## src/rtl/snake_grid_renderer.sv

```systemverilog
// Tile-grid snake overlay: segment list -> double-buffered occupancy bitmap -> 2-stage pixel colouring.
// Optional head highlight tile when SNAKE_HEAD_EN is defined.
module snake_grid_renderer #(
  parameter int          GRID_COLS   = 10,
  parameter int          GRID_ROWS   = 10,
  parameter int          TILE_SIZE   = 40,
  parameter int          ORIGIN_X    = 48,
  parameter int          ORIGIN_Y    = 48,
  parameter int          MAX_SEGS    = 100,
  parameter logic [11:0] SNAKE_COLOR = 12'h080,
  parameter logic [11:0] HEAD_COLOR  = 12'h0F0,
  localparam int         CW          = (GRID_COLS > 1) ? $clog2(GRID_COLS) : 1,
  localparam int         RW          = (GRID_ROWS > 1) ? $clog2(GRID_ROWS) : 1,
  localparam int         SCW         = $clog2(MAX_SEGS + 1)
) (
  input  logic           clk25,
  input  logic           reset,
  input  logic           screenEnd,
  input  logic           active,
  input  logic [9:0]     x,
  input  logic [9:0]     y,
  input  logic [11:0]    bg_color,
  input  logic           game_done,
  input  logic           seg_valid,
  output logic           seg_ready,
  input  logic [CW-1:0]  seg_col,
  input  logic [RW-1:0]  seg_row,
  input  logic           seg_last,
  output logic [11:0]    pix_color,
  output logic           pix_active,
  output logic           pix_hit,
  output logic [SCW-1:0] seg_count,
  output logic           frame_overflow
);

  localparam int          NCELLS  = GRID_COLS * GRID_ROWS;
  localparam logic [10:0] OX      = 11'(ORIGIN_X);
  localparam logic [10:0] OY      = 11'(ORIGIN_Y);
  localparam logic [10:0] X_END   = 11'(ORIGIN_X + GRID_COLS * TILE_SIZE);
  localparam logic [10:0] Y_END   = 11'(ORIGIN_Y + GRID_ROWS * TILE_SIZE);
  localparam logic [10:0] TS_M1   = 11'(TILE_SIZE - 1);
  localparam logic [CW:0] COLS_L  = GRID_COLS[CW:0];
  localparam logic [RW:0] ROWS_L  = GRID_ROWS[RW:0];
  localparam logic [SCW-1:0] MAX_L = MAX_SEGS[SCW-1:0];
  localparam logic [NCELLS-1:0] CELL0 = NCELLS'(1);

  typedef enum logic [1:0] {ST_CLEAR, ST_LOAD, ST_DONE} state_t;

  function automatic int unsigned tile_idx(input int unsigned col, input int unsigned row);
    return row * GRID_COLS + col;
  endfunction

  state_t            state, state_nxt;
  logic [NCELLS-1:0] back, back_nxt, front;
  logic              accept, in_range, write_ok, drop, swap;
  int unsigned       seg_idx;

  assign accept   = (state == ST_LOAD) && seg_valid;
  assign in_range = ({1'b0, seg_col} < COLS_L) && ({1'b0, seg_row} < ROWS_L);
  assign write_ok = accept && in_range && (seg_count != MAX_L);
  assign drop     = accept && !write_ok;
  // A swap either closes a finished list or coincides with the list's last beat.
  assign swap     = screenEnd && !game_done && ((state == ST_DONE) || (accept && seg_last));
  assign seg_idx  = tile_idx(32'(seg_col), 32'(seg_row));
  assign back_nxt = back | (write_ok ? (CELL0 << seg_idx) : '0);

  always_ff @(posedge clk25 or posedge reset) begin
    if (reset) state <= ST_CLEAR;
    else       state <= state_nxt;
  end

  always_comb begin
    state_nxt = state;
    seg_ready = 1'b0;
    case (state)
      ST_CLEAR: state_nxt = ST_LOAD;
      ST_LOAD: begin
        seg_ready = 1'b1;
        if (seg_valid && seg_last) state_nxt = swap ? ST_CLEAR : ST_DONE;
      end
      ST_DONE: if (swap) state_nxt = ST_CLEAR;
      default: state_nxt = ST_CLEAR;
    endcase
  end

  always_ff @(posedge clk25 or posedge reset) begin
    if (reset) begin
      back           <= '0;
      front          <= '0;
      seg_count      <= '0;
      frame_overflow <= 1'b0;
    end else begin
      if (state == ST_CLEAR) begin
        back           <= '0;
        seg_count      <= '0;
        frame_overflow <= 1'b0;
      end else begin
        back <= back_nxt;
        if (write_ok) seg_count <= seg_count + SCW'(1);
        if (drop) frame_overflow <= 1'b1;
      end
      if (swap) front <= back_nxt;
    end
  end

  logic [10:0] x11, y11;
  logic [10:0] col_q, subx_q, row_q, suby_q;
  logic [10:0] col_cur, subx_cur, row_cur, suby_cur;
  logic        in_board, occ_s1, is_head_s1;
  int unsigned pix_idx;

  assign x11 = {1'b0, x};
  assign y11 = {1'b0, y};

`ifdef SNAKE_HEAD_EN
  logic          first_beat, hb_vld, hb_vld_nxt, hf_vld;
  logic [CW-1:0] hb_col, hb_col_nxt, hf_col;
  logic [RW-1:0] hb_row, hb_row_nxt, hf_row;

  always_comb begin
    hb_vld_nxt = hb_vld;
    hb_col_nxt = hb_col;
    hb_row_nxt = hb_row;
    if (accept && first_beat) begin
      hb_vld_nxt = write_ok;
      hb_col_nxt = seg_col;
      hb_row_nxt = seg_row;
    end
  end

  always_ff @(posedge clk25 or posedge reset) begin
    if (reset) begin
      first_beat <= 1'b1;
      hb_vld     <= 1'b0;
      hb_col     <= '0;
      hb_row     <= '0;
      hf_vld     <= 1'b0;
      hf_col     <= '0;
      hf_row     <= '0;
    end else begin
      if (state == ST_CLEAR) begin
        first_beat <= 1'b1;
        hb_vld     <= 1'b0;
      end else begin
        if (accept) first_beat <= 1'b0;
        hb_vld <= hb_vld_nxt;
        hb_col <= hb_col_nxt;
        hb_row <= hb_row_nxt;
      end
      if (swap) begin
        hf_vld <= hb_vld_nxt;
        hf_col <= hb_col_nxt;
        hf_row <= hb_row_nxt;
      end
    end
  end

  assign is_head_s1 = hf_vld && (col_cur == 11'(hf_col)) && (row_cur == 11'(hf_row));
`else
  assign is_head_s1 = 1'b0;
`endif

  // ---- S1: tile position tracking and front-bitmap lookup ----
  always_comb begin
    col_cur  = col_q;
    subx_cur = subx_q;
    row_cur  = row_q;
    suby_cur = suby_q;
    if (x11 == OX) begin
      col_cur  = '0;
      subx_cur = '0;
    end else if (subx_q == TS_M1) begin
      subx_cur = '0;
      col_cur  = col_q + 11'd1;
    end else begin
      subx_cur = subx_q + 11'd1;
    end
    // Rows advance once per line, on the board's left-edge pixel.
    if (x11 == OX) begin
      if (y11 == OY) begin
        row_cur  = '0;
        suby_cur = '0;
      end else if (y11 > OY) begin
        if (suby_q == TS_M1) begin
          suby_cur = '0;
          row_cur  = row_q + 11'd1;
        end else begin
          suby_cur = suby_q + 11'd1;
        end
      end
    end
  end

  assign in_board = (x11 >= OX) && (x11 < X_END) && (y11 >= OY) && (y11 < Y_END);
  assign pix_idx  = tile_idx(32'(col_cur), 32'(row_cur));
  assign occ_s1   = in_board && (|(front & (CELL0 << pix_idx)));

  always_ff @(posedge clk25) begin
    col_q  <= col_cur;
    subx_q <= subx_cur;
    row_q  <= row_cur;
    suby_q <= suby_cur;
  end

  logic vld_p1, occ_p1, head_p1;
  logic vld_p2, hit_p2;
  logic [11:0] color_p2;

  always_ff @(posedge clk25 or posedge reset) begin
    if (reset) begin
      vld_p1  <= 1'b0;
      occ_p1  <= 1'b0;
      head_p1 <= 1'b0;
    end else begin
      vld_p1  <= active;
      occ_p1  <= occ_s1;
      head_p1 <= occ_s1 && is_head_s1;
    end
  end

  // ---- S2: colour select against the aligned background ----
  always_ff @(posedge clk25 or posedge reset) begin
    if (reset) begin
      vld_p2   <= 1'b0;
      hit_p2   <= 1'b0;
      color_p2 <= '0;
    end else begin
      vld_p2 <= vld_p1;
      hit_p2 <= occ_p1;
      if (!vld_p1)      color_p2 <= '0;
      else if (occ_p1)  color_p2 <= head_p1 ? HEAD_COLOR : SNAKE_COLOR;
      else              color_p2 <= bg_color;
    end
  end

  assign pix_active = vld_p2;
  assign pix_hit    = hit_p2;
  assign pix_color  = color_p2;

endmodule

```

## config.mk

```make
export PLATFORM = asap7
export DESIGN_NAME = snake_grid_renderer
export DESIGN_NICKNAME = d
export VERILOG_FILES = /design/src/rtl/snake_grid_renderer.sv
export SDC_FILE = /design/constraint.sdc
export NUM_CORES = 1
export LEC_CHECK = 0
export BUFFER_PORTS_ARGS = -buffer_cell BUFx2_ASAP7_75t_R
export CELL_PAD_IN_SITES_DETAIL_PLACEMENT = 1
export CELL_PAD_IN_SITES_GLOBAL_PLACEMENT = 1
export CORE_AREA = 1 1 20.9 21.1
export CORNER = WC
export DETAILED_ROUTE_END_ITERATION = 6
export DIE_AREA = 0 0 21.9 22.1
export PLACE_DENSITY = 0.95
export RECOVER_POWER = 25
export SYNTH_ARGS = -nofsm -noshare
export SYNTH_HDL_FRONTEND = slang
export SYNTH_SLANG_ARGS = --single-unit
```

## constraint.sdc

```tcl
# times in ps, capacitances in fF
create_clock -name clk25 -period 3320 [get_ports clk25]
set_input_delay 332 -clock clk25 [delete_from_list [all_inputs] [get_ports clk25]]
set_output_delay 332 -clock clk25 [all_outputs]
set_load 1 [all_outputs]
```

==> qor.yml, run 1 <==
yosys:
  synth.distinct_cells: 49
  synth_area_um2: 214.9
  postSynthCellCount: 1459
  yosysTopAreaCell: "DFFASRHQNx1_ASAP7_75t_R"
  synth-seq-cells: 270
  synth_async_sr_flop_share: 0.8370
  synth_top_flop_cell: "DFFASRHQNx1_ASAP7_75t_R"
  synthesis.area_per_instance_um2: 0.1473
  yosys-top-cells-area: "DFFASRHQNx1_ASAP7_75t_R (40%), OA21x2_ASAP7_75t_R (6.0%), DFFHQNx1_ASAP7_75t_R (6.0%), AOI21x1_ASAP7_75t_R (5.9%), AND2x2_ASAP7_75t_R (5.6%)"
  synthDominantCellAreaShare: 0.3986
  ys_warn_count: 1
  synth-seq-area-share: 0.4583
power:
  power_density_nw_per_um2: 895.4
  static-leakage-power_uw: 2.544
  power.share.sequential: 0.417
  switching_share: 0.2919
  ir_worst_vdd_uv: 371.6
  power.share.clock: 0.345
  p_sw_uw: 62.54
  share_comb_of_total_power: 0.238
  p_int_uw: 149.2
sta:
  rsz0062_at_grt: "false"
  timing_hold_violations_final: 0
  finalMaxSlewViolations: 142
  timing.final.setup_violations: 0
  postLayoutSetupSlackWorst_ps: 1802
  transition_time_at_the_pin_with_the_least_slew_margin_ps: 900.4
  fin_crit_ps: 1518
  slew-limit-headroom: -1.814
  tns_ps: 0
  fmax_mhz: 658.7
  skew_ps: 13.06
  min_period_over_period: 0.4573
routing:
  drt_first_pass_iters: 4
  drt_iter0_markers: 397
  route.antenna.remaining_nets: 0
  detailroute.via_count: 15100
  wl_um: 4952
  drt_drc_violations_left: 0
  detail_route.vias_per_cell: 7.960
  drt-wirelength-per-cell_um: 2.610
critical_path:
  critPathKind: "primary input to flop"
  data_required_critical_path_ps: 3421
  critical_path_fanouts_max: 18
  timing.critical_path.to_type: "flop"
  timing.rr.end: "occ_p1"
  timing.critical_path.mode_cell: "AND3x1_ASAP7_75t_R"
  timing.reg2reg.setup_slack_ps: 1878
  cp_max_delay_cell: "AND4x1_ASAP7_75t_R"
  critical_path.startpoint_type: "primary input"
  r2r-start: "suby_q[7]"
  critical_path.top_delay_family: "simple AND/OR/NAND/NOR gates"
  critical_path.n_buffers_inverters: 3
  worst_r2r_path_depth: 22
  worst-endpoint-arrival_ps: 1619
  cpPeakStageDelay_ps: 140
  cp_cell_sequence: "BUFx2 -> OR4x1 -> OR3x1 -> AND3x1 -> AND4x1 -> NOR3x1 -> XNOR2x1 -> AND3x1 -> FAx1 -> INVx1 -> FAx1 -> INVx1 -> NAND3x1 -> OAI21x1 -> MAJx2 -> AO221x1 -> NAND2x1 -> OA211x2 -> AND3x1 -> AO221x1 -> NOR3x1 -> OA211x2 -> AOI211x1"
cells_and_area:
  final_nets: 1776
  insertedDiodeCount: 0
  area_growth_syn_to_layout_pct: 11.33
  layout.core_utilization: 0.6027
  multi_input_area_um2: 105.7
  ff_latch_area_um2: 98.50
  fill_cells: 2706
  postLayoutCellArea_um2: 239.3
  instances_no_fill: 1897
  drive_gt1_frac: 0.3202
  commonest_cells_after_routing_fill_and_taps_aside: "DFFASRHQNx1_ASAP7_75t_R (226), TIEHIx1_ASAP7_75t_R (226), AND2x2_ASAP7_75t_R (138), NOR2x1_ASAP7_75t_R (127), OA21x2_ASAP7_75t_R (126)"
global_route:
  grt_first_pass_wirelength_um: 7776
  globalRoute.busiestLayer: "M2"
  globalRouteOverflowTotal: 0
  track_usage: 0.1240
  grt_use_m3: 0.2717
  pin_count_of_the_biggest_net_entering_global_routing: 104
  grt_use_m2: 0.2875
  grt_pass1_vias: 14210
  global_route.usage.m4: 0.02482
floorplan:
  std_cell_rows: 74
  die_area_um2: 484.0
  floorplan.die.width_um: 21.90
  vertical_die_dimension_um: 22.10
  pin_count: 70
  fp.coreArea_um2: 397.0
  initial_util: 0.5413
run_status:
  run_status: "complete, but fails checks"
  failing_checks: "capacitance limit, slew limit"
clock_network:
  insertion_delay_to_the_later_sink_of_the_worst_skew_pair_ps: 144
  tritoncts_clock_tree: "built"
  clock_tree.root_cell: "BUFx4_ASAP7_75t_R"
  cts-buffers-inserted: 35
  clock_path_buffers: 3
  cts_sinks: 270
  post_cts.repair.setup_buffers: 0
  post_cts_hold_buffer_count: 0
  clk_pin_slew_worst_paths_ps: 23
  post_cts_resized: 0
  htreeDepth: 2
min_path:
  class_of_the_most_critical_hold_timing_path: "flop to flop"
  hold_path_depth: 1
  worst_hold_path_endpoint: "suby_q[10]"
  hold_path.startpoint: "suby_q[10]"
place:
  placed_cells_incl_taps: 1833
  globalplace.congestion: 0.6071
  detailedPlacementHpwl_um: 3419
  placement.setup.worst_slack_ps: 1707
  place.port_buffers: 69
  dpl-instance-area_um2: 229.0
job:
  cap_viol_max_count: 1
cells by family (layout without fill, tap and decap cells):
logic type / after synthesis / count (layout) / share of synthesized area
buffers and inverters: 180 / 245 / 0.04993
DFF: 270 / 270 / 0.4583
adders and majority gates: 16 / 16 / 0.01214
AOI/OAI and AO/OA: 372 / 372 / 0.1990
other: 1 / 226 / 0.0002035
and+or+nand+nor: 567 / 567 / 0.2405
xor gates and xnor gates: 53 / 53 / 0.03995
sequential cells by signal, summed over array words and instances (netlist names):
name,count
subx_q,11
pix_active,1
suby_q,11
vld_p1,1
seg_count,7
front,100
state,2
row_q,11
pix_color,12
pix_hit,1
col_q,11
frame_overflow,1
occ_p1,1
back,100
per-layer routing:
metal	wire (µm)	vias up	share of wire
M1	-	5279	-
M2	1683	8670	0.34
M3	2606	1068	0.53
M4	577	82	0.12
M5	82	2	0.017
M6	2	0	0.00040
M7	0	-	0
how the worst max path moves through the flow:
stage | from | endpoint | cells after the start
after floorplan | reset | back[0] | 1
after detailed placement | y[6] | occ_p1 | 23
after CTS | y[6] | occ_p1 | 23
after global placement | y[6] | occ_p1 | 23
final | y[6] | occ_p1 | 23
after global routing | y[6] | occ_p1 | 23
power groups by stage:
stage	combinational, µW	sequential [µW]	clock (µW)
5_1_grt	53.3	89.9	77.1
3_3_place_gp	49.2	90.0	0
2_1_floorplan	44.5	87.8	0
3_5_place_dp	50.4	90.3	0
6_report	51.1	89.3	73.9
4_1_cts	50.8	89.0	74.0
stage by stage:
stage	power [µW]	hold WS (ps)
2_1_floorplan	132.3	80.76
3_3_place_gp	139.3	83.12
3_5_place_dp	140.7	84.60
4_1_cts	213.8	85.97
5_1_grt	220.2	90.98
6_report	214.3	85.50
layout make-up:
class / instances / share of cell area
multi-input cells: 1008 / 0.4416
flip-flops and latches: 270 / 0.4117
clock buffers: 62 / 0.04253
tie cells: 226 / 0.04131
repair buffers: 80 / 0.02529
inverters: 101 / 0.01889
well taps: 148 / 0.01804
clock inverters: 2 / 0.0007312
worst reg2reg max path, stage by stage (launching register included):
cell and delay [ps]:
DFFHQNx1_ASAP7_75t_R 106, AND4x1_ASAP7_75t_R 61, AND4x2_ASAP7_75t_R 66, AND3x1_ASAP7_75t_R 137
AND4x1_ASAP7_75t_R 144, NOR3x1_ASAP7_75t_R 75, XNOR2x1_ASAP7_75t_R 39, AND3x1_ASAP7_75t_R 52
FAx1_ASAP7_75t_R 73, INVx1_ASAP7_75t_R 32, FAx1_ASAP7_75t_R 59, INVx1_ASAP7_75t_R 45
NAND3x1_ASAP7_75t_R 36, OAI21x1_ASAP7_75t_R 28, MAJx2_ASAP7_75t_R 49, AO221x1_ASAP7_75t_R 50
NAND2x1_ASAP7_75t_R 16, OA211x2_ASAP7_75t_R 66, AND3x1_ASAP7_75t_R 97, AO221x1_ASAP7_75t_R 70
NOR3x1_ASAP7_75t_R 19, OA211x2_ASAP7_75t_R 60, AOI211x1_ASAP7_75t_R 21
Yosys cell counts, drive strengths merged (19+ instances only):
master / instances
AND4: 22
AO21: 39
OR4: 32
OA22: 20
OR2: 28
AOI21: 108
OA21: 126
AND3: 53
OA211: 23
OR3: 73
AND2: 139
NOR2: 127
OAI21: 19
DFFHQN: 44
DFFASRHQN: 226
BUF: 79
INV: 101
NAND2: 68
XNOR2: 36
Power figures use the tool's default switching activity.
==> run 2: changes to the inputs <==
--- a/config.mk
+++ b/config.mk
@@ -5,14 +5,15 @@
 export SDC_FILE = /design/constraint.sdc
 export NUM_CORES = 1
 export LEC_CHECK = 0
+export ABC_AREA = 1
 export BUFFER_PORTS_ARGS = -buffer_cell BUFx2_ASAP7_75t_R
 export CELL_PAD_IN_SITES_DETAIL_PLACEMENT = 1
 export CELL_PAD_IN_SITES_GLOBAL_PLACEMENT = 1
-export CORE_AREA = 1 1 20.9 21.1
+export CORE_AREA = 1 1 22.9 23.1
 export CORNER = WC
 export DETAILED_ROUTE_END_ITERATION = 6
-export DIE_AREA = 0 0 21.9 22.1
-export PLACE_DENSITY = 0.95
+export DIE_AREA = 0 0 23.9 24.1
+export PLACE_DENSITY = 0.92
 export RECOVER_POWER = 25
 export SYNTH_ARGS = -nofsm -noshare
 export SYNTH_HDL_FRONTEND = slang
==> constraint.sdc (replaced) <==
# times in ps, capacitances in fF
create_clock -name clk25 -period 1540 [get_ports clk25]
set_input_delay 154 -clock clk25 [delete_from_list [all_inputs] [get_ports clk25]]
set_output_delay 154 -clock clk25 [all_outputs]
set_load 1 [all_outputs]
==> qor.yml, run 2 <==
place:
  placement.setup.worst_slack_ps: 193.3  # -1514 ps
  place.port_buffers: 69  # unchanged
  placed_cells_incl_taps: 2211  # +21%
  globalplace.congestion: 0.5948  # -2.0%
  dpl-instance-area_um2: 257.3  # +12%
  detailedPlacementHpwl_um: 3855  # +13%
critical_path:
  cp_max_delay_cell: "DFFHQNx1_ASAP7_75t_R"
  critical_path_fanouts_max: 6  # -12
  data_required_critical_path_ps: 1648  # -1773 ps
  cpPeakStageDelay_ps: 100  # -41 ps
  timing.critical_path.to_type: "flop"
  critical_path.top_delay_family: "simple AND/OR/NAND/NOR gates"
  timing.reg2reg.setup_slack_ps: 280  # -1598 ps
  critical_path.startpoint_type: "flop"
  critical_path.n_buffers_inverters: 2  # -1
  worst-endpoint-arrival_ps: 1368  # -251 ps
  critPathKind: "flop to flop"
  worst_r2r_path_depth: 27  # +23%
  timing.rr.end: "occ_p1"
  r2r-start: "suby_q[8]"
cells_and_area:
  fill_cells: 3366  # +24%
  most_common_library_cell_in_the_layout_ignoring_fill_and_taps: "INVx1_ASAP7_75t_R"
  commonest_cells_after_routing_fill_and_taps_aside: "INVx1_ASAP7_75t_R (267), NOR2x1_ASAP7_75t_R (257), DFFASRHQNx1_ASAP7_75t_R (226), TIEHIx1_ASAP7_75t_R (226), AO21x1_ASAP7_75t_R (217)"
  final_nets: 2122  # +19%
  area_growth_syn_to_layout_pct: 9.320
  postLayoutCellArea_um2: 264.2  # +10%
  drive_gt1_frac: 0.2220  # -0.09823
  instances_no_fill: 2239  # +18%
  ff_latch_area_um2: 98.50  # unchanged
  insertedDiodeCount: 0  # unchanged
  multi_input_area_um2: 124.5  # +18%
clock_network:
  clock_path_buffers: 3  # unchanged
  post_cts_hold_buffer_count: 0  # unchanged
  insertion_delay_to_the_later_sink_of_the_worst_skew_pair_ps: 123  # -22 ps
  clock_tree.root_cell: "BUFx8_ASAP7_75t_R"
  htreeDepth: 1  # -1
  cts_sinks: 270  # unchanged
  tritoncts_clock_tree: "built"
  post_cts.repair.setup_buffers: 0  # unchanged
  cts-buffers-inserted: 17  # -51%
  post_cts_resized: 0  # unchanged
  clk_pin_slew_worst_paths_ps: 22  # about the same
run_status:
  run_status: "complete, but fails checks"
  failing_checks: "capacitance limit, slew limit"
routing:
  wl_m3_um: 2861  # +9.8%
  drt_drc_violations_left: 0  # unchanged
  route.antenna.remaining_nets: 0  # unchanged
  dr_wl_m4_um: 404  # -30%
  wl_m2_um: 1812  # +7.7%
  detail_route.vias_per_cell: 7.109  # -11%
  detailroute.via_count: 15920  # +5.4%
  drt_first_pass_iters: 4  # unchanged
  wl_um: 5188  # +4.8%
  drt_iter0_markers: 353  # -11%
  drt-wirelength-per-cell_um: 2.317  # -11%
yosys:
  synth.distinct_cells: 47  # -4.1%
  ys_warn_count: 1  # unchanged
  synth.cells.most_frequent: "INVx1_ASAP7_75t_R (269), NOR2x1_ASAP7_75t_R (257), DFFASRHQNx1_ASAP7_75t_R (226), AO21x1_ASAP7_75t_R (217), AND2x2_ASAP7_75t_R (188)"
  synthesis.area_per_instance_um2: 0.1335  # -9.4%
  dominant_cell_by_count_in_the_synthesized_netlist: "INVx1_ASAP7_75t_R"
  postSynthCellCount: 1810  # +24%
  synthDominantCellAreaShare: 0.3545  # -0.04412
  synth-seq-cells: 270  # unchanged
  yosys-top-cells-area: "DFFASRHQNx1_ASAP7_75t_R (35%), NOR2x1_ASAP7_75t_R (9.3%), AO21x1_ASAP7_75t_R (7.9%), AND2x2_ASAP7_75t_R (6.8%), DFFHQNx1_ASAP7_75t_R (5.3%)"
  synth-seq-area-share: 0.4076  # -0.05073
  yosysTopAreaCell: "DFFASRHQNx1_ASAP7_75t_R"
  synth_area_um2: 241.7  # +12%
  synth_top_flop_cell: "DFFASRHQNx1_ASAP7_75t_R"
  synth_async_sr_flop_share: 0.8370  # unchanged
sta:
  worst_hold_slack_ps: 35.94  # -49.56 ps
  transition_time_at_the_pin_with_the_least_slew_margin_ps: 835.0  # -65.37 ps
  rsz0062_at_grt: "false"
  tns_ps: 0  # unchanged
  postLayoutSetupSlackWorst_ps: 280.1  # -1522 ps
  skew_ps: 10.76  # -2.303 ps
  timing.final.setup_violations: 0  # unchanged
  fmax_mhz: 793.7
  min_period_over_period: 0.8181
  fin_crit_ps: 1260
  slew-limit-headroom: -1.609  # +0.2043
  timing_hold_violations_final: 0  # unchanged
  finalMaxSlewViolations: 141  # -0.70%
min_path:
  hold_path.startpoint: "active"
  class_of_the_most_critical_hold_timing_path: "primary input to flop"
  worst_hold_path_endpoint: "vld_p1"
  hold_path_depth: 1  # unchanged
power:
  static-leakage-power_uw: 2.813  # +11%
  ir_worst_vdd_uv: 1138  # +210%
  power_density_nw_per_um2: 1861  # +110%
job:
  cap_viol_max_count: 1  # unchanged
floorplan:
  die_area_um2: 576.0  # +19%
  vertical_die_dimension_um: 24.10  # +9.0%
  std_cell_rows: 81  # +9.5%
  pin_count: 70  # unchanged
  fp.coreArea_um2: 478.3  # +20%
  floorplan.die.width_um: 23.90  # +9.1%
  initial_util: 0.5053  # -0.03603
global_route:
  track_usage: 0.1088  # -0.01521
  grt_pass1_vias: 15570  # +9.6%
  pin_count_of_the_biggest_net_entering_global_routing: 78  # -25%
  grt_first_pass_wirelength_um: 8185  # +5.3%
  globalRouteOverflowTotal: 0  # unchanged
## run 2: cell types whose count changed after synthesis, moves of 22 or more
cell / delta
AO21x1_ASAP7_75t_R: +179
INVx1_ASAP7_75t_R: +171
NOR2x1_ASAP7_75t_R: +130
OA21x2_ASAP7_75t_R: -103
AOI21x1_ASAP7_75t_R: -65
NAND3x1_ASAP7_75t_R: +58
OR3x1_ASAP7_75t_R: -57
AND2x2_ASAP7_75t_R: +50
OR4x1_ASAP7_75t_R: -31
NAND2x2_ASAP7_75t_R: +29
XNOR2x2_ASAP7_75t_R: -26
OR2x2_ASAP7_75t_R: -23
OA211x2_ASAP7_75t_R: -22
## run 2: layer usage
layer	GRT usage	up-vias	part of all wire
M1	-	5953	-
M2	0.2451	9126	0.35
M3	0.2495	743	0.55
M4	0.01377	95	0.078
M5	0.01714	0	0.021
M6	0	0	0
M7	0	-	0
## run 2: metrics by stage
stage            util  total power [µW]
6_report       0.5524             491.8
4_1_cts        0.5526             492.0
2_1_floorplan       -             338.9
3_5_place_dp   0.5380             363.4
5_1_grt        0.5524             505.8
3_3_place_gp   0.5380             359.6
## run 2: final cells by class
class,count,share of cell area
Clock inverter,3,0.0009933
Tie cell,226,0.03741
Tap cell,162,0.01788
Timing Repair Buffer,88,0.02489
Clock buffer,25,0.02549
Multi-Input combinational cell,1176,0.4711
Inverter,289,0.04939
Sequential cell,270,0.3728
## run 2: worst max path at each step
| stage | start | end | cells past startpoint |
|---|---|---|---|
| floorplan | reset | back[0] | 1 |
| global placement | y[7] | occ_p1 | 28 |
| detailed placement | y[7] | occ_p1 | 28 |
| CTS | suby_q[8] | occ_p1 | 27 |
| global route | suby_q[8] | occ_p1 | 27 |
| finish | suby_q[8] | occ_p1 | 27 |
## run 2: cells by family (layout without fill, tap and decap cells)
group                    Yosys count  count (layout)  synth area share
AND/OR/NAND/NOR                  800             800            0.3530
flip-flops                       270             270            0.4076
XOR/XNOR                          20              20           0.01333
adder cells (fa/ha/maj)           10              10          0.007541
buffers and inverters            363             405           0.07722
other                              1             226         0.0001810
AO/OA/AOI/OAI                    346             346            0.1412
## run 2: power breakdown
part / switching (µW) / internal [µW]
Clock: 57.0 / 72.4
Combinational: 95.9 / 57.1
Sequential: 31.9 / 175
==> run 3: changes to the inputs <==
==> constraint.sdc (replaced) <==
# times in ps, capacitances in fF
create_clock -name clk25 -period 1280 [get_ports clk25]
set_input_delay 128 -clock clk25 [delete_from_list [all_inputs] [get_ports clk25]]
set_output_delay 128 -clock clk25 [all_outputs]
set_load 1 [all_outputs]
==> qor.yml, run 3 (synthesis gave the netlist of run 2 again) <==
cells_and_area:
  drive_gt1_frac: 0.2314  # +0.009474
  postLayoutCellArea_um2: 266.6  # +0.91%
  most_common_library_cell_in_the_layout_ignoring_fill_and_taps: "INVx1_ASAP7_75t_R"
  area_growth_syn_to_layout_pct: 10.32
  fill_cells: 3301  # -1.9%
  commonest_cells_after_routing_fill_and_taps_aside: "INVx1_ASAP7_75t_R (267), NOR2x1_ASAP7_75t_R (257), DFFASRHQNx1_ASAP7_75t_R (226), TIEHIx1_ASAP7_75t_R (226), AO21x1_ASAP7_75t_R (217)"
  layout.core_utilization: 0.5574  # +0.005030
  final_nets: 2142  # +0.94%
  insertedDiodeCount: 0  # unchanged
critical_path:
  cpPeakStageDelay_ps: 99  # about the same
  critPathKind: "flop to flop"
  timing.critical_path.mode_cell: "NAND2x1_ASAP7_75t_R"
  timing.critical_path.to_type: "flop"
  critical_path.startpoint_type: "flop"
  cp_max_delay_cell: "FAx1_ASAP7_75t_R"
  worst-endpoint-arrival_ps: 1340  # -27 ps
  critical_path_fanouts_max: 6  # unchanged
  data_required_critical_path_ps: 1394  # -254 ps
routing:
  route.antenna.remaining_nets: 0  # unchanged
  detailroute.via_count: 16080  # +1.0%
  wl_m2_um: 1867  # +3.0%
  dr_wl_m4_um: 403  # -0.25%
  drt-wirelength-per-cell_um: 2.316  # about the same
  wl_um: 5239  # +0.98%
  drt_iter0_markers: 409  # +16%
  drt_first_pass_iters: 4  # unchanged
  detail_route.vias_per_cell: 7.110  # about the same
  drt_drc_violations_left: 0  # unchanged
  wl_m3_um: 2857  # -0.14%
global_route:
  globalRouteOverflowTotal: 0  # unchanged
  pin_count_of_the_biggest_net_entering_global_routing: 92  # +18%
  grt_pass1_vias: 15440  # -0.81%
  track_usage: 0.1092  # +0.0003990
  grt_first_pass_wirelength_um: 8208  # +0.28%
clock_network:
  clk_pin_slew_worst_paths_ps: 22  # about the same
  htreeDepth: 1  # unchanged
  tritoncts_clock_tree: "built"
  clock_path_buffers: 3  # unchanged
  clock_tree.root_cell: "BUFx8_ASAP7_75t_R"
  cts-buffers-inserted: 18  # +1
  insertion_delay_to_the_later_sink_of_the_worst_skew_pair_ps: 130  # +8 ps
  cts_sinks: 270  # unchanged
sta:
  timing.final.setup_violations: 0  # unchanged
  skew_ps: 15.50  # +4.738 ps
  fin_crit_ps: 1227  # -33.13 ps
  timing_hold_violations_final: 0  # unchanged
  fmax_mhz: 815.1  # +2.7%
  finalMaxSlewViolations: 153  # +8.5%
  min_period_over_period: 0.9584  # +0.1403
  transition_time_at_the_pin_with_the_least_slew_margin_ps: 796.5  # -38.52 ps
  tns_ps: 0  # unchanged
  slew-limit-headroom: -1.489  # +0.1204
run_status:
  failing_checks: "capacitance limit, slew limit"
  run_status: "complete, but fails checks"
job:
  cap_viol_max_count: 1  # unchanged
place:
  detailedPlacementHpwl_um: 3864  # +0.24%
  globalplace.congestion: 0.5995  # +0.79%
  place.port_buffers: 69  # unchanged
  dpl-instance-area_um2: 257.6  # +0.12%
floorplan:
  floorplan.die.width_um: 23.90  # unchanged
  pin_count: 70  # unchanged
  initial_util: 0.5053  # unchanged
  vertical_die_dimension_um: 24.10  # unchanged
  std_cell_rows: 81  # unchanged
  fp.coreArea_um2: 478.3  # unchanged
  die_area_um2: 576.0  # unchanged
power:
  power_density_nw_per_um2: 2239  # +20%
  p_total_uw: 596.9  # +21%
  ir_worst_vdd_uv: 1831  # +61%
  static-leakage-power_uw: 2.863  # +1.8%
min_path:
  class_of_the_most_critical_hold_timing_path: "primary input to flop"
## run 3: cell types whose count changed in the layout (fill, tap and decap cells not counted), sizes merged
cell and delta:
BUF +22, CKINVDC +2, INV -1
## run 3: area by class of cell
type	instances	area (µm²)	area share
multi-input cells	1176	124.7	0.4676
clock buffers	28	6.809	0.02554
clock inverters	4	0.9769	0.003664
tie cells	226	9.885	0.03708
well taps	162	4.724	0.01772
inverters	289	13.05	0.04894
repair buffers	107	8.004	0.03002
flip-flops and latches	270	98.50	0.3694
## run 3: timing repair
item | 4_1_cts | 5_1_grt
hold buffers | 1 | 0
hold endpoints to repair | 1 | 0
resized for setup | 0 | 2
setup buffers | 0 | 14
setup endpoints to repair | 0 | 1
## run 3: worst paths after layout
path | start | endpoint | slack, ps | cells after the start
max | suby_q[2] | occ_p1 | 53 | 31
min | bg_color[6] | pix_color[6] | 24 | 2
max reg2reg | suby_q[2] | occ_p1 | 53 | 31
min reg2reg | col_q[4] | col_q[4] | 88 | 1
max in group asynchronous | reset | pix_color[9] | 491 | 3
min in group asynchronous | reset | back[19] | 219 | 2
## run 3: metal layers
| layer | track usage | share of wire | up-vias |
|---|---|---|---|
| M7 | 0 | 0 | - |
| M6 | 0 | 0.00057 | 0 |
| M5 | 0.01500 | 0.020 | 2 |
| M4 | 0.01649 | 0.077 | 86 |
| M3 | 0.2455 | 0.55 | 828 |
| M2 | 0.2519 | 0.36 | 9176 |
| M1 | - | - | 5991 |
## run 3: critical path: cells and delay by family (launching register included)
kind	cells	cell delay [ps]
and+or+nand+nor	21	726
adders and majority gates	2	144
buffers and inverters	4	130
AOI/OAI and AO/OA	4	112
DFF	1	90
## run 3: per-stage QoR
| stage | cells | setup WS (ps) | hold slack, ps |
|---|---|---|---|
| 2_1_floorplan | 2035 | 57.09 | 81.57 |
| 3_3_place_gp | 2215 | 39.43 | 87.37 |
| 3_5_place_dp | 2215 | 9.856 | 88.74 |
| 4_1_cts | 2248 | 28.51 | 20.88 |
| 5_1_grt | 2262 | -0.2361 | 18.06 |
| 6_report | 2262 | 53.19 | 23.66 |
## run 3: report_power, final
part / internal [µW] / switching [µW]
Clock: 88.6 / 73.4
Combinational: 68.9 / 115
Sequential: 210 / 37.9
